<file path="config.mk">
export PLATFORM = asap7
export DESIGN_NAME = uart_rx_cfg
export DESIGN_NICKNAME = d
export VERILOG_FILES = /design/src/rtl/uart_pkg.sv /design/src/rtl/uart_rx_sync.sv /design/src/rtl/uart_rx_cfg.sv
export SDC_FILE = /design/constraint.sdc
export NUM_CORES = 1
export LEC_CHECK = 0
export CAP_MARGIN = 0
export CORE_AREA = 1 1 9.1 12.5
export CORNER = TC
export CTS_BUF_LIST = BUFx8_ASAP7_75t_R
export CTS_CLUSTER_DIAMETER = 20
export CTS_CLUSTER_SIZE = 25
export DETAILED_ROUTE_END_ITERATION = 10
export DIE_AREA = 0 0 10.1 13.5
export DONT_BUFFER_PORTS = 1
export SKIP_LAST_GASP = 1
export SYNTH_ARGS = -nofsm -noshare
export SYNTH_HDL_FRONTEND = slang
export SYNTH_SLANG_ARGS = --single-unit
export TNS_END_PERCENT = 1
</file>
<file path="constraint.sdc">
# times in ps, capacitances in fF
create_clock -name clock -period 740 [get_ports clock]
set_clock_uncertainty 5 [all_clocks]
set_input_delay 74 -clock clock [delete_from_list [all_inputs] [get_ports clock]]
set_output_delay 74 -clock clock [all_outputs]
set_load 0.5 [all_outputs]
</file>
<file path="src/rtl/uart_pkg.sv">
// uart_pkg: shared types and helpers for the configurable UART receiver.
//   parity_e       - parity mode selection
//   state_e        - receiver FSM states
//   ticks_per_bit  - clock cycles per bit period (integer division)
//   parity_error   - parity check for a received word
package uart_pkg;

  typedef enum logic [1:0] {
    PARITY_NONE = 2'd0,
    PARITY_EVEN = 2'd1,
    PARITY_ODD  = 2'd2
  } parity_e;

  typedef enum logic [2:0] {
    IDLE      = 3'd0,
    START     = 3'd1,
    DATA      = 3'd2,
    PARITY    = 3'd3,
    STOP      = 3'd4,
    WAIT_HIGH = 3'd5
  } state_e;

  function automatic int ticks_per_bit(input int freq, input int baud);
    return freq / baud;
  endfunction

  // data_xor is the XOR of all data bits, p the sampled parity bit.
  function automatic logic parity_error(input logic data_xor, input logic p, input parity_e mode);
    logic err;
    case (mode)
      PARITY_EVEN: err = data_xor ^ p;
      PARITY_ODD:  err = ~(data_xor ^ p);
      default:     err = 1'b0;
    endcase
    return err;
  endfunction

endpackage

</file>
<file path="src/rtl/uart_rx_sync.sv">
// uart_rx_sync: two-flop synchronizer for the asynchronous rx pad.
//   clock  - system clock
//   resetn - asynchronous active-low reset (flops reset to idle-high 1)
//   rx     - raw serial line
//   rx_s   - synchronized serial line
module uart_rx_sync
  import uart_pkg::*;
(
  input  logic clock,
  input  logic resetn,
  input  logic rx,
  output logic rx_s
);

  logic meta_d, meta_q;
  logic sync_d, sync_q;

  // Next-value selection for the synchronizer chain.
  always_comb begin
    meta_d = rx;
    sync_d = meta_q;
  end

  // Synchronizer flops, reset to the idle line level.
  always_ff @(posedge clock or negedge resetn) begin
    if (!resetn) begin
      meta_q <= 1'b1;
      sync_q <= 1'b1;
    end else begin
      meta_q <= meta_d;
      sync_q <= sync_d;
    end
  end

  assign rx_s = sync_q;

endmodule

</file>
<file path="src/rtl/uart_rx_cfg.sv">
// uart_rx_cfg: configurable UART receiver (data width, parity, stop bits).
//   clock, resetn     - system clock, asynchronous active-low reset
//   enable            - 0 forces IDLE and aborts any frame in progress
//   rx                - asynchronous serial line, idle high
//   out_data/out_valid/out_ready - word delivery handshake
//   out_frame_err     - per-word: a stop bit was sampled 0
//   out_parity_err    - per-word: parity mismatch
//   overrun           - sticky: completed word dropped; overrun_clr clears it
//   break_det         - one-cycle pulse when a line break is detected
//   busy              - receiver not in IDLE
module uart_rx_cfg
  import uart_pkg::*;
#(
  parameter int      CLOCK_FREQ = 50_000_000,
  parameter int      BAUD_RATE  = 115200,
  parameter int      DATA_WIDTH = 8,
  parameter parity_e PARITY     = PARITY_NONE,
  parameter int      STOP_BITS  = 1
) (
  input  logic                  clock,
  input  logic                  resetn,
  input  logic                  enable,
  input  logic                  rx,
  output logic [DATA_WIDTH-1:0] out_data,
  output logic                  out_valid,
  input  logic                  out_ready,
  output logic                  out_frame_err,
  output logic                  out_parity_err,
  output logic                  overrun,
  input  logic                  overrun_clr,
  output logic                  break_det,
  output logic                  busy
);

  localparam int TPB   = ticks_per_bit(CLOCK_FREQ, BAUD_RATE);
  localparam int HALF  = TPB / 2;
  localparam int CNT_W = $clog2(TPB);
  localparam int IDX_W = $clog2(DATA_WIDTH);

  localparam logic [CNT_W-1:0] TPB_M1    = CNT_W'(TPB - 1);
  localparam logic [CNT_W-1:0] HALF_M1   = CNT_W'(HALF - 1);
  localparam logic [CNT_W-1:0] CNT_ZERO  = {CNT_W{1'b0}};
  localparam logic [IDX_W-1:0] LAST_IDX  = IDX_W'(DATA_WIDTH - 1);
  localparam logic             STOP_LAST = 1'(STOP_BITS - 1);

  if (TPB < 4) begin : g_bad_tpb
    $error("uart_rx_cfg: CLOCK_FREQ/BAUD_RATE must be at least 4");
  end
  if (DATA_WIDTH < 5 || DATA_WIDTH > 9) begin : g_bad_width
    $error("uart_rx_cfg: DATA_WIDTH must be 5..9");
  end
  if (STOP_BITS < 1 || STOP_BITS > 2) begin : g_bad_stop
    $error("uart_rx_cfg: STOP_BITS must be 1 or 2");
  end

  logic rx_s;

  uart_rx_sync u_sync (
    .clock  (clock),
    .resetn (resetn),
    .rx     (rx),
    .rx_s   (rx_s)
  );

  state_e                state_d, state_q;
  logic [CNT_W-1:0]      cnt_d, cnt_q;
  logic [IDX_W-1:0]      bit_idx_d, bit_idx_q;
  logic                  stop_idx_d, stop_idx_q;
  logic [DATA_WIDTH-1:0] shift_d, shift_q;
  logic                  par_err_d, par_err_q;
  logic                  frame_acc_d, frame_acc_q;
  logic [DATA_WIDTH-1:0] out_data_d, out_data_q;
  logic                  out_valid_d, out_valid_q;
  logic                  out_frame_err_d, out_frame_err_q;
  logic                  out_parity_err_d, out_parity_err_q;
  logic                  overrun_d, overrun_q;
  logic                  break_det_d, break_det_q;
  logic                  busy_d, busy_q;
  logic                  word_fe_s, word_brk_s;

  // Next-state, counter, shift register and output register logic.
  always_comb begin
    state_d          = state_q;
    cnt_d            = cnt_q;
    bit_idx_d        = bit_idx_q;
    stop_idx_d       = stop_idx_q;
    shift_d          = shift_q;
    par_err_d        = par_err_q;
    frame_acc_d      = frame_acc_q;
    out_data_d       = out_data_q;
    out_frame_err_d  = out_frame_err_q;
    out_parity_err_d = out_parity_err_q;
    break_det_d      = 1'b0;
    word_fe_s        = frame_acc_q | ~rx_s;
    word_brk_s       = word_fe_s & (shift_q == {DATA_WIDTH{1'b0}}) & ~rx_s;

    // Consumer side; a word completing below overrides these.
    if (out_valid_q && out_ready) begin
      out_valid_d = 1'b0;
    end else begin
      out_valid_d = out_valid_q;
    end
    if (overrun_clr) begin
      overrun_d = 1'b0;
    end else begin
      overrun_d = overrun_q;
    end

    if (!enable) begin
      state_d = IDLE;
    end else begin
      case (state_q)
        IDLE: begin
          if (!rx_s) begin
            state_d = START;
            cnt_d   = HALF_M1;
          end else begin
            state_d = IDLE;
          end
        end
        START: begin
          if (cnt_q != CNT_ZERO) begin
            cnt_d = cnt_q - 1'b1;
          end else if (rx_s) begin
            state_d = IDLE;          // glitch: line back high at mid start bit
          end else begin
            state_d   = DATA;
            cnt_d     = TPB_M1;
            bit_idx_d = {IDX_W{1'b0}};
          end
        end
        DATA: begin
          if (cnt_q != CNT_ZERO) begin
            cnt_d = cnt_q - 1'b1;
          end else begin
            shift_d[bit_idx_q] = rx_s;
            cnt_d              = TPB_M1;
            if (bit_idx_q == LAST_IDX) begin
              stop_idx_d  = 1'b0;
              frame_acc_d = 1'b0;
              par_err_d   = 1'b0;
              if (PARITY == PARITY_NONE) begin
                state_d = STOP;
              end else begin
                state_d = uart_pkg::PARITY;
              end
            end else begin
              bit_idx_d = bit_idx_q + 1'b1;
            end
          end
        end
        uart_pkg::PARITY: begin
          if (cnt_q != CNT_ZERO) begin
            cnt_d = cnt_q - 1'b1;
          end else begin
            par_err_d = parity_error(^shift_q, rx_s, PARITY);
            cnt_d     = TPB_M1;
            state_d   = STOP;
          end
        end
        STOP: begin
          if (cnt_q != CNT_ZERO) begin
            cnt_d = cnt_q - 1'b1;
          end else if (stop_idx_q != STOP_LAST) begin
            frame_acc_d = word_fe_s;
            stop_idx_d  = stop_idx_q + 1'b1;
            cnt_d       = TPB_M1;
          end else begin
            // Last stop sample: deliver the word or flag the drop.
            if (!out_valid_q || out_ready) begin
              out_data_d       = shift_q;
              out_frame_err_d  = word_fe_s;
              out_parity_err_d = par_err_q;
              out_valid_d      = 1'b1;
            end else begin
              overrun_d = 1'b1;
            end
            break_det_d = word_brk_s;
            if (word_brk_s) begin
              state_d = WAIT_HIGH;
            end else begin
              state_d = IDLE;
            end
          end
        end
        WAIT_HIGH: begin
          if (rx_s) begin
            state_d = IDLE;
          end else begin
            state_d = WAIT_HIGH;
          end
        end
        default: begin
          state_d = IDLE;
        end
      endcase
    end

    busy_d = (state_d != IDLE);
  end

  // State, datapath and registered outputs.
  always_ff @(posedge clock or negedge resetn) begin
    if (!resetn) begin
      state_q          <= IDLE;
      cnt_q            <= CNT_ZERO;
      bit_idx_q        <= {IDX_W{1'b0}};
      stop_idx_q       <= 1'b0;
      shift_q          <= {DATA_WIDTH{1'b0}};
      par_err_q        <= 1'b0;
      frame_acc_q      <= 1'b0;
      out_data_q       <= {DATA_WIDTH{1'b0}};
      out_valid_q      <= 1'b0;
      out_frame_err_q  <= 1'b0;
      out_parity_err_q <= 1'b0;
      overrun_q        <= 1'b0;
      break_det_q      <= 1'b0;
      busy_q           <= 1'b0;
    end else begin
      state_q          <= state_d;
      cnt_q            <= cnt_d;
      bit_idx_q        <= bit_idx_d;
      stop_idx_q       <= stop_idx_d;
      shift_q          <= shift_d;
      par_err_q        <= par_err_d;
      frame_acc_q      <= frame_acc_d;
      out_data_q       <= out_data_d;
      out_valid_q      <= out_valid_d;
      out_frame_err_q  <= out_frame_err_d;
      out_parity_err_q <= out_parity_err_d;
      overrun_q        <= overrun_d;
      break_det_q      <= break_det_d;
      busy_q           <= busy_d;
    end
  end

  assign out_data       = out_data_q;
  assign out_valid      = out_valid_q;
  assign out_frame_err  = out_frame_err_q;
  assign out_parity_err = out_parity_err_q;
  assign overrun        = overrun_q;
  assign break_det      = break_det_q;
  assign busy           = busy_q;

endmodule

</file>
# After elaboration in Yosys (flattened, before gate mapping)
# Index checks and enable logic that the tools add are counted.
# word_totals
register_bits	42
input_bits	6
out_inout_bits	14
elab_cells	117
# classes
addsub	3
magnitude_cmp	2
n_eq_ne	17
n_mux	53
bitwise_logic	6
n_reduce_logical	20
# ops
operator	n
$mux 9	6
$mux 3	13
$pmux 9 s4	1
$mux 1	25
$reduce_and 5->1	4
$ne 2x2->1 const B	9
$pmux 3 s6	1
$reduce_and 6->1	2
$eq 3x3->1 const B	3
$reduce_bool 9->1	1
$sub 9x1->9 const B	1
$bwmux 8	1
$logic_not 8->1	1
$eq 3x2->1 const B	2
$ne 3x3->1 const B	2
$pmux 1 s2	3
$pmux 3 s2	1
$reduce_bool 2->1	3
$lt 3x4->1 const B	1
$reduce_bool 4->1	1
$add 3x1->3 const B	1
$demux 1 s3	1
$eq 3x1->1 const B	1
$ge 3x1->1 const B	1
other kinds (12)	16

# Depth between registers and ports, before layout
# Gate-level depths: netlist of the first run.
# depth
word_depth	10
ltp_mapped	8
mapped_depth_nobuf	6

# Hierarchy
# From an unflattened synthesis of the first run, not the netlist that was laid out.
# unflattened
cells_unflattened	214
hier_area_um2	30.356
# modules_own_cells
mod	n_inst	cells_each	area_each_um2
uart_rx_cfg	1	209	29.408
uart_rx_sync	1	5	0.948

# Least setup slack after synthesis of the first run
# Ideal clock, no wire load.
# synth_path
path_kind	flip-flop to flip-flop
start	register cnt_q[2]
end	register shift_q[7]
setup_time_ps	23.3
t_arrival_ps	280.6
t_required_ps	711.7
slack_ps	431.1
stages_incl_launch_ff	8
period_less_slack_ps	308.9
path_cell_list	DFFASRHQNx1 AND4x2 AND4x2 NAND2x2 OR5x1 BUFx6f OA21x2 AOI21x1
# synth_between
elab_chain_cells	3
# synth_lines
item	line	text
start: declaration	uart_rx_cfg.sv:66	logic [CNT_W-1:0] cnt_d, cnt_q;
start signal: assignment	uart_rx_cfg.sv:221	cnt_q <= cnt_d;
$reduce_bool 9->1	uart_rx_cfg.sv:133	if (cnt_q != CNT_ZERO) begin
$not 1->1 (no source line)	-	
$reduce_and 3->1 (no source line)	-	
end signal: assignment	uart_rx_cfg.sv:209	shift_q <= {DATA_WIDTH{1'b0}};
end signal: assignment	uart_rx_cfg.sv:224	shift_q <= shift_d;
end: declaration	uart_rx_cfg.sv:69	logic [DATA_WIDTH-1:0] shift_d, shift_q;
# Every way passes these cells.
# A chain may end at the register's enable or synchronous reset.

# Final worst setup path of the first run
# layout_path
start	register cnt_q[0]
end	register shift_q[7]
# The elaborated chain is that of the path after synthesis.

==> flow_metrics.tcl, run 1 <==
set metrics [dict create \
    grt_overflow 0 \
    leakage_nw 25.3 \
    worstHoldPathType "in -> reg" \
    r2r-start "cnt_q[0]" \
    ios 20 \
    status "finished clean" \
    ant_nets 0 \
    hold_buffers 1 \
    rows 42 \
    drive_gt1_share_pct 21.5 \
    drtPass1Iterations 2 \
    fillers 497 \
    grt_pass1_vias 1832 \
    cpPeakStageDelay_ps 82 \
    finalMaxSlewViolations 0 \
    finalNetCount 266 \
    end_kind "register" \
    peakVddDrop_v 0.00122 \
    regArea_um2 14.8 \
    r2r_setup_slack_ps 401 \
    post_cts_resized 0 \
    areaGrowthSynthToFinish_pct 13.8 \
    antennaDiodeCount 0 \
    dp_hpwl_um 412 \
    finalSetupViolations 0 \
    syn_inst 224 \
    netlist_area_um2 31.2 \
    cts_sinks 39 \
    powerDensity_mw_per_mm2 3200 \
    critPathBufInv 0 \
    cts_root_buffer "BUFx8" \
    r2r_end "shift_q[7]" \
    path_delay_family "simple AND/OR/NAND/NOR gates" \
    tns_ps 0 \
    clkTransAtPathRegs_ps 15 \
    grt_pass1_wl_um 904 \
    worst_pin_slew_ps 170 \
    path_class "reg -> reg" \
    cp.depth 6 \
    syn_area_per_cell_um2 0.139 \
    synth.distinct_cells 30 \
    timing.fmax_mhz 2950 \
    cap_violations 0 \
    critPathLaunch "cnt_q[0]" \
    initial_core_util_pct 34.2 \
    die_height_um 13.5 \
    crit_end "shift_q[7]" \
    fin_ws_ps 401 \
    numCtsBuffers 5 \
    r2r_cells 6 \
    postSynth.asyncResetShare_pct 100 \
    htreeDepth 2 \
    grt_usage_pct 5.23 \
    crit_chain "AND2x2 -> AND4x2 -> NAND2x2 -> OR5x1 -> OA21x2 -> AOI21x1" \
    timing.final.crit_share_pct 45.8 \
    cp-start-kind "register" \
    finalCriticalPeriod_ps 339 \
    seq_area_frac_synth_pct 47.3 \
    drtIter0Drc 52 \
    dieArea_um2 136 \
    numPortBuffers 0 \
    worstPathMaxFanout 8 \
    dr_total_vias 2012 \
    synth_warnings 1 \
    clock_latency_ps 48 \
    routed_via_density 5.83 \
    grt_max_degree 40 \
    core_um2 91.2 \
    die_w_um 10.1 \
    arrival_ps 362 \
    gp_congestion 0.540 \
    cts_tree "done" \
    finalHoldViolCount 0 \
    cts_setup_buffers 0 \
    wl_per_cell_um 1.55 \
    synth_seq_cells 39 \
    crit_required_ps 763 \
    relSlewSlack_pct 46.9 \
    critPathSlowestCell "DFFASRHQNx1" \
    cts_buffer_depth 2 \
    drc_errors 0 \
    grt_setup_unrepaired "false" \
    multi_input_area_um2 13.9 \
    synth-main-ff-cell "DFFASRHQNx1" \
    wirelength_um 536 \
    place_ws_ps 399 \
]
==> logic make-up (layout without fill, tap and decap cells) <==
kind of cell    after synthesis  after routing  share of synthesized area [%]
simple gates                 83             83                           25.2
compound gates               53             53                           18.3
buf+inv                      45             44                           7.89
flops                        39             39                           47.3
other cells                   2             40                          0.280
xor+xnor                      2              2                           1.03
==> area by class of cell <==
type                    instances  area share [%]
well taps                      84            6.89
clock inverters                 3           0.533
clock buffers                   5            2.46
multi-input cells             138            39.1
flip-flops and latches         39            41.6
tie cells                      40            4.92
repair buffers                  1           0.205
inverters                      35            4.31
==> stage by stage <==
step           utilization, %  hold slack, ps  instance area (um2)  instances  power [W]
6_report                 39.0            6.26                 35.5        345   0.000114
5_1_grt                  39.0            4.23                 35.5        345   0.000118
4_1_cts                  39.0            5.60                 35.5        345   0.000115
3_5_place_dp             37.7            42.8                 34.4        336  0.0000675
3_3_place_gp             37.7            42.0                 34.4        336  0.0000675
2_1_floorplan               -            41.6                 32.9        262  0.0000670
==> metal layers <==
layer	global-route usage (%)	wire, um	part of all wire (%)
M7	0	0	0
M4	1.64	34	6.3
M6	0	0	0
M5	1.85	17	3.2
M3	11.7	296	55
M2	10.0	187	35
==> placed cells by master (no fill, tap or decap) <==
cell type	instances
TIEHIx1	39
XNOR2x2	2
NAND2x1	15
AND2x4	3
OA22x2	1
NAND3x1	1
AND3x1	15
OA31x2	1
AND5x1	1
BUFx2	1
OR5x1	1
AND4x2	3
AND2x2	13
OR3x1	7
INVx3	2
NOR2x1	8
OA21x2	18
AO221x1	1
DFFASRHQNx1	39
NAND2x2	1
OAI21x1	10
AO32x1	2
TIELOx1	1
INVx1	36
AND4x1	11
OR2x2	4
OA211x2	2
AOI21x1	5
AO21x1	13
BUFx8	5
==> sequential cells by signal (all words and copies together), names as in the netlist <==
signal         cells
cnt_q              9
out_data           8
shift_q            8
bit_idx_q          3
state_q            3
break_det          1
busy               1
frame_acc_q        1
out_frame_err      1
out_valid          1
overrun            1
u_sync.meta_q      1
u_sync.rx_s        1
==> cell usage after synthesis (2+ instances only) <==
library cell  count  area [um2]
AND2x2           13        1.14
AND2x4            3       0.437
AND3x1           15        1.31
AND4x1           11        1.12
AND4x2            3       0.350
AO21x1           13        1.14
AO32x1            2       0.233
AOI21x1           5       0.583
BUFx2             6       0.437
BUFx4f            3       0.350
DFFASRHQNx1      39        14.8
INVx1            35        1.53
NAND2x1          15        1.31
NOR2x1            8       0.700
OA211x2           2       0.233
OA21x2           18        1.84
OAI21x1          10        1.17
OR2x2             4       0.350
OR3x1             7       0.612
XNOR2x2           2       0.321
==> where the power goes <==
group / total, W / internal, W / switching (W)
registers: 0.0000516 / 0.0000481 / 0.00000347
logic: 0.0000163 / 0.00000718 / 0.00000906
clock network: 0.0000458 / 0.0000243 / 0.0000215
total: 0.000114 / 0.0000796 / 0.0000340
==> how the worst min path moves through the flow <==
| stage | startpoint | end | slack, ps | cells past startpoint |
|---|---|---|---|---|
| finish | rx | u_sync.meta_q | 6 | 0 |
| global route | rx | u_sync.meta_q | 4 | 0 |
| CTS | rx | u_sync.meta_q | 6 | 0 |
| detailed placement | u_sync.meta_q | u_sync.rx_s | 43 | 1 |
| global placement | u_sync.meta_q | u_sync.rx_s | 42 | 1 |
| floorplan | u_sync.meta_q | u_sync.rx_s | 42 | 1 |
Note: power is estimated with default switching activity, not from simulation.
==> run 2: changes to the inputs <==
--- a/config.mk
+++ b/config.mk
@@ -5,14 +5,15 @@
 export SDC_FILE = /design/constraint.sdc
 export NUM_CORES = 1
 export LEC_CHECK = 0
+export ABC_AREA = 1
 export CAP_MARGIN = 0
-export CORE_AREA = 1 1 9.1 12.5
+export CORE_AREA = 1 1 9.4 12.9
 export CORNER = TC
 export CTS_BUF_LIST = BUFx8_ASAP7_75t_R
 export CTS_CLUSTER_DIAMETER = 20
 export CTS_CLUSTER_SIZE = 25
 export DETAILED_ROUTE_END_ITERATION = 10
-export DIE_AREA = 0 0 10.1 13.5
+export DIE_AREA = 0 0 10.4 13.9
 export DONT_BUFFER_PORTS = 1
 export SKIP_LAST_GASP = 1
 export SYNTH_ARGS = -nofsm -noshare
==> constraint.sdc (replaced) <==
# times in ps, capacitances in fF
create_clock -name clock -period 341 [get_ports clock]
set_clock_uncertainty 5 [all_clocks]
set_input_delay 34.1 -clock clock [delete_from_list [all_inputs] [get_ports clock]]
set_output_delay 34.1 -clock clock [all_outputs]
set_load 0.5 [all_outputs]
==> run 2 against run 1 <==
Compared with the run above: die area rose by 6.0%; sequential share of layout area fell by 4.2 points; worst hold slack got worse by 4.3 ps; non-clock buffer count rose by 20; cell area rose by 11%; first-iteration DRC count fell by 60%; worst setup slack got worse by 380 ps; maximum frequency rose by 4.5%; critical endpoint is now cnt_q[5].
==> flow_metrics.tcl, run 2 <==
set metrics [dict create \
    cpPeakStageDelay_ps 73 \
    finalMaxSlewViolations 0 \
    rows 43 \
    grt_pass1_wl_um 938 \
    finalHoldViolCount 0 \
    ios 20 \
    path_delay_family "simple AND/OR/NAND/NOR gates" \
    synth.distinct_cells 29 \
    synth_top_area_cell "DFFASRHQNx1" \
    critPathBufInv 1 \
    syn_area_per_cell_um2 0.136 \
    grt_overflow 0 \
    place_ws_ps 17.1 \
    drc_errors 0 \
    numCtsBuffers 5 \
    final_cell_mix "DFFASRHQNx1, TIEHIx1, INVx1, NOR2x1, NAND2x1" \
    cts_setup_buffers 0 \
    gp_congestion 0.523 \
    timing.final.crit_share_pct 95.1 \
    p_sw_share_pct 29.8 \
    m2Wirelength_um 186 \
    yosys-top-cells-area "DFFASRHQNx1, NOR2x1, NAND2x1" \
    dr_total_vias 2089 \
    path_class "reg -> reg" \
    cp-start-kind "register" \
    seq_area_frac_synth_pct 44.3 \
    fillers 493 \
    antennaDiodeCount 0 \
    die_w_um 10.4 \
    internal-power_w 0.000176 \
    dp.cells 374 \
    cap_violations 0 \
    worstHoldPathType "in -> reg" \
    grt_setup_unrepaired "false" \
    fin_ws_ps 16.7 \
    drive_gt1_share_pct 18.8 \
    tns_ps 0 \
    powerDensity_mw_per_mm2 6340 \
    fin_util_pct 40.7 \
    crit_top_cell "NOR2x2" \
    regArea_um2 14.8 \
    dp_hpwl_um 414 \
    m4_usage_pct 1.78 \
    drtPass1Iterations 4 \
    initial_core_util_pct 34.4 \
    critPathSlowestCell "DFFASRHQNx1" \
    worstPathMaxFanout 13 \
    instances_no_fill 389 \
    grt.m2_usage_pct 9.11 \
    cts_buffer_depth 2 \
    share_clk_of_total_power_pct 41.3 \
    crit_required_ps 379 \
    die_height_um 13.9 \
    wirelength_um 536 \
    numPortBuffers 0 \
    leakage_nw 27.8 \
    cts_root_buffer "BUFx8" \
    worst_pin_slew_ps 173 \
    post-synth-top-count-cell "DFFASRHQNx1" \
    routed_via_density 5.37 \
    largest_reg_flops 9 \
    finalCriticalPeriod_ps 324 \
    yosysTopAreaCellShare_pct 44.3 \
    p_switching_w 0.0000749 \
    grt_pass1_vias 2110 \
    timing.fmax_mhz 3080 \
    routed-wl-m4_um 27 \
    wl_m3_um 307 \
    arrival_ps 363 \
    peakVddDrop_v 0.00227 \
    syn_inst 245 \
    grt_usage_pct 4.98 \
    multi_input_area_um2 16.0 \
    share_seq_of_total_power_pct 40.2 \
    cts_sinks 39 \
    finalSetupViolations 0 \
    pwr-share-comb_pct 18.4 \
    postSynth.asyncResetShare_pct 100 \
    drtIter0Drc 21 \
    synth_seq_cells 39 \
    cts_tree "done" \
    synth.top_cells.by_count "DFFASRHQNx1, INVx1, NOR2x1, NAND2x1, AO21x1" \
    crit_chain "NAND2x2 -> NOR2x2 -> NAND2x2 -> NOR2x2 -> AO21x1 -> NOR2x2 -> BUFx3 -> NOR2x1 -> AO21x1" \
    m3_usage_pct 11.5 \
    netlist_area_um2 33.4 \
    synth-main-ff-cell "DFFASRHQNx1" \
    status "finished clean" \
    ant_nets 0 \
    end_kind "register" \
    areaGrowthSynthToFinish_pct 18.5 \
    finalNetCount 309 \
    largest_register "cnt_q" \
    core_um2 97.2 \
    hold_buffers 8 \
    grt_max_degree 40 \
    dieArea_um2 145 \
    synth_warnings 1 \
    htreeDepth 2 \
    clock_latency_ps 48 \
    grt-busiest-layer "M3" \
    relSlewSlack_pct 45.8 \
    post_cts_resized 0 \
    wl_per_cell_um 1.38 \
    clkTransAtPathRegs_ps 15 \
]
[run 2: cells by family (layout without fill, tap and decap cells)]
| logic type | Yosys count | after routing | synth area share [%] |
|---|---|---|---|
| AND/OR/NAND/NOR | 101 | 101 | 29.7 |
| AO/OA/AOI/OAI | 53 | 53 | 16.4 |
| buffers and inverters | 46 | 66 | 7.42 |
| flip-flops | 39 | 39 | 44.3 |
| XOR/XNOR | 4 | 4 | 1.92 |
| other | 2 | 40 | 0.262 |
[run 2: layout make-up]
cell class                 count  area share [%]
sequential                    39            37.4
inverter                      38            4.20
timing repair buffer          21            4.35
tie                           40            4.42
tap                           86            6.34
multi-input combinational    158            40.5
clock buffer                   6            2.65
clock inverter                 1           0.147
[run 2: per-layer routing]
metal | up-vias | share of wire [%]
M6 | 0 | 0
M5 | 0 | 2.8
M4 | 14 | 5.0
M2 | 1175 | 35
M7 | - | 0
M3 | 56 | 57
M1 | 844 | -
[run 2: power by group through the flow]
stage / sequential, W / clock, W / combinational, W
final: 0.000101 / 0.000104 / 0.0000463
after global routing: 0.000101 / 0.000111 / 0.0000489
after global placement: 0.000103 / 0 / 0.0000418
after floorplan: 0.000104 / 0 / 0.0000353
after CTS: 0.000101 / 0.000106 / 0.0000465
after detailed placement: 0.000103 / 0 / 0.0000422
[run 2: per-stage QoR]
| stage | hold slack [ps] | power (W) | instance area [um2] |
|---|---|---|---|
| 2_1_floorplan | 2.43 | 0.000139 | 35.1 |
| 3_3_place_gp | 7.05 | 0.000145 | 37.9 |
| 3_5_place_dp | 8.25 | 0.000145 | 37.9 |
| 4_1_cts | 1.60 | 0.000253 | 39.6 |
| 5_1_grt | 1.27 | 0.000261 | 39.6 |
| 6_report | 1.97 | 0.000251 | 39.6 |
[run 2: final timing paths]
path / startpoint / to / slack (ps) / cells past startpoint
worst max-delay path: cnt_q[1] / cnt_q[5] / 17 / 9
worst min-delay path: enable / break_det / 2 / 2
worst max register to register: cnt_q[1] / cnt_q[5] / 17 / 9
worst min register to register: u_sync.meta_q / u_sync.rx_s / 42 / 1
max in group asynchronous: resetn / u_sync.meta_q / 244 / 1
min in group asynchronous: resetn / out_valid / 11 / 1
==> run 3: changes to the inputs <==
==> constraint.sdc (replaced) <==
# times in ps, capacitances in fF
create_clock -name clock -period 275 [get_ports clock]
set_clock_uncertainty 5 [all_clocks]
set_input_delay 27.5 -clock clock [delete_from_list [all_inputs] [get_ports clock]]
set_output_delay 27.5 -clock clock [all_outputs]
set_load 0.5 [all_outputs]
==> run 3 against run 2 <==
Compared with the run above: the flow now finishes with violations (negative setup slack); non-clock buffer count grew 31; worst hold slack gained 0.16 ps; cell area grew 7.4%; largest cell class unchanged; count of clock-buffer cells in the layout is the same; wire length grew 7.5%.
==> flow_metrics.tcl, run 3 (synthesis results as in run 2) <==
set metrics [dict create \
    worstPathMaxFanout 5 \
    core_um2 97.2 \
    cp-start-kind "register" \
    grt_pass1_wl_um 981 \
    finalHoldViolCount 0 \
    power_w 0.000323 \
    die_w_um 10.4 \
    numPortBuffers 0 \
    dp.cells 398 \
    clkTransAtPathRegs_ps 15 \
    regArea_um2 14.8 \
    critPathBufInv 1 \
    cpPeakStageDelay_ps 69 \
    instances_no_fill 420 \
    crit_required_ps 312 \
    wirelength_um 576 \
    peakVddDrop_v 0.00249 \
    ios 20 \
    die_height_um 13.9 \
    rows 43 \
    timing.final.crit_share_pct 102 \
    violations "negative setup slack" \
    fillers 502 \
    status "finished with violations" \
    finalNetCount 340 \
    final_cell_mix "DFFASRHQNx1, TIEHIx1, NOR2x1, BUFx3, INVx1" \
    path_class "reg -> reg" \
    cts_tree "done" \
    relSlewSlack_pct 45.0 \
    fin_ws_ps -6.03 \
    cts_root_buffer "BUFx8" \
    worst_pin_slew_ps 176 \
    fin_util_pct 43.7 \
    critPathSlowestCell "DFFASRHQNx1" \
    htreeDepth 2 \
    timing.fmax_mhz 3560 \
    crit_chain "NAND2x2 -> NOR2x2 -> NAND2x2 -> NOR2x2 -> NAND2x2 -> NOR2x2 -> NAND2x2 -> BUFx6f -> NOR2x1 -> AO21x1" \
    wl_per_cell_um 1.37 \
    dp_hpwl_um 446 \
    stdcell_area_um2 42.5 \
    gp_congestion 0.526 \
    drtPass1Iterations 3 \
    finalSetupViolations 14 \
    drtIter0Drc 42 \
    ant_nets 0 \
    finalCriticalPeriod_ps 281 \
    grt_overflow 0 \
    worstHoldPathType "in -> reg" \
    areaGrowthSynthToFinish_pct 27.3 \
    routed_via_density 5.30 \
    powerDensity_mw_per_mm2 7600 \
    cts_buffer_depth 2 \
    holdWs_ps 2.13 \
    clock_latency_ps 48 \
    grt_usage_pct 5.24 \
    dieArea_um2 145 \
    largest_reg_flops 9 \
    dr_total_vias 2225 \
    antennaDiodeCount 0 \
    path_delay_family "simple AND/OR/NAND/NOR gates" \
    cts_sinks 39 \
    grt_pass1_vias 2200 \
    finalMaxSlewViolations 0 \
    initial_core_util_pct 34.4 \
    grt_max_degree 40 \
    numCtsBuffers 5 \
    end_kind "register" \
    leakage_nw 33.6 \
    grt_setup_unrepaired "true" \
    multi_input_area_um2 16.0 \
    drive_gt1_share_pct 26.6 \
    drc_errors 0 \
    arrival_ps 318 \
    placed_cell_area_um2 40.2 \
    crit_top_cell "NAND2x2" \
    r2r_setup_slack_ps -6 \
    cap_violations 0 \
    largest_register "cnt_q" \
]
==> run 3: changes by cell type in the layout (fill, tap and decap cells not counted) <==
| cell | before | now |
|---|---|---|
| BUFx2 | 8 | 10 |
| BUFx3 | 13 | 38 |
| BUFx6f | 0 | 4 |
| INVx1 | 38 | 37 |
| INVx2 | 1 | 2 |
==> run 3: routing by layer <==
layer / wire length, um / up-vias / global-route usage (%) / share of wire (%)
M1: - / 906 / - / -
M2: 202 / 1237 / 10.1 / 35
M3: 324 / 65 / 11.8 / 56
M4: 30 / 17 / 1.58 / 5.2
M5: 18 / 0 / 1.88 / 3.1
M6: 0 / 0 / 0 / 0
M7: 0 / - / 0 / 0
==> run 3: where the power goes <==
part           internal [W]  switching, W
Sequential         0.000119    0.00000501
Combinational     0.0000337     0.0000364
Clock             0.0000749     0.0000543
Total              0.000227     0.0000957
==> run 3: layout make-up <==
cell class | count | area share [%]
tap | 86 | 5.90
timing repair buffer | 52 | 10.9
clock buffer | 6 | 2.47
tie | 40 | 4.12
multi-input combinational | 158 | 37.7
sequential | 39 | 34.8
clock inverter | 1 | 0.137
inverter | 38 | 3.95
==> run 3: worst register-to-register path: stages (launching register included) <==
cell and delay, ps:
DFFASRHQNx1 69, NAND2x2 24, NOR2x2 21, NAND2x2 18, NOR2x2 18, NAND2x2 21, NOR2x2 16, NAND2x2 23
BUFx6f 26, NOR2x1 11, AO21x1 24
==> run 3: path summary, 6_finish.rpt <==
check | depth (start not counted) | startpoint | to
setup / recovery | 10 | cnt_q[0] | out_data[2]
hold / removal | 4 | enable | out_valid
setup reg to reg | 10 | cnt_q[0] | out_data[2]
hold reg to reg | 1 | u_sync.meta_q | u_sync.rx_s
max in group asynchronous | 1 | resetn | u_sync.meta_q
min in group asynchronous | 1 | resetn | out_valid
==> run 3: timing repair <==
item,in CTS,in global routing
setup buffers,2,2
hold endpoints to repair,47,1
gates cloned,0,1
setup endpoints to repair,13,25
pin swaps,4,4
resized for setup,1,1
hold buffers,9,1
==> run 3: stage by stage <==
| step | TNS, ps | setup WS (ps) |
|---|---|---|
| floorplan | -659 | -40.7 |
| global placement | -23.3 | -3.72 |
| detailed placement | -26.8 | -3.66 |
| CTS | -49.8 | -5.17 |
| global route | -267 | -16.9 |
| finish | -56.3 | -6.03 |
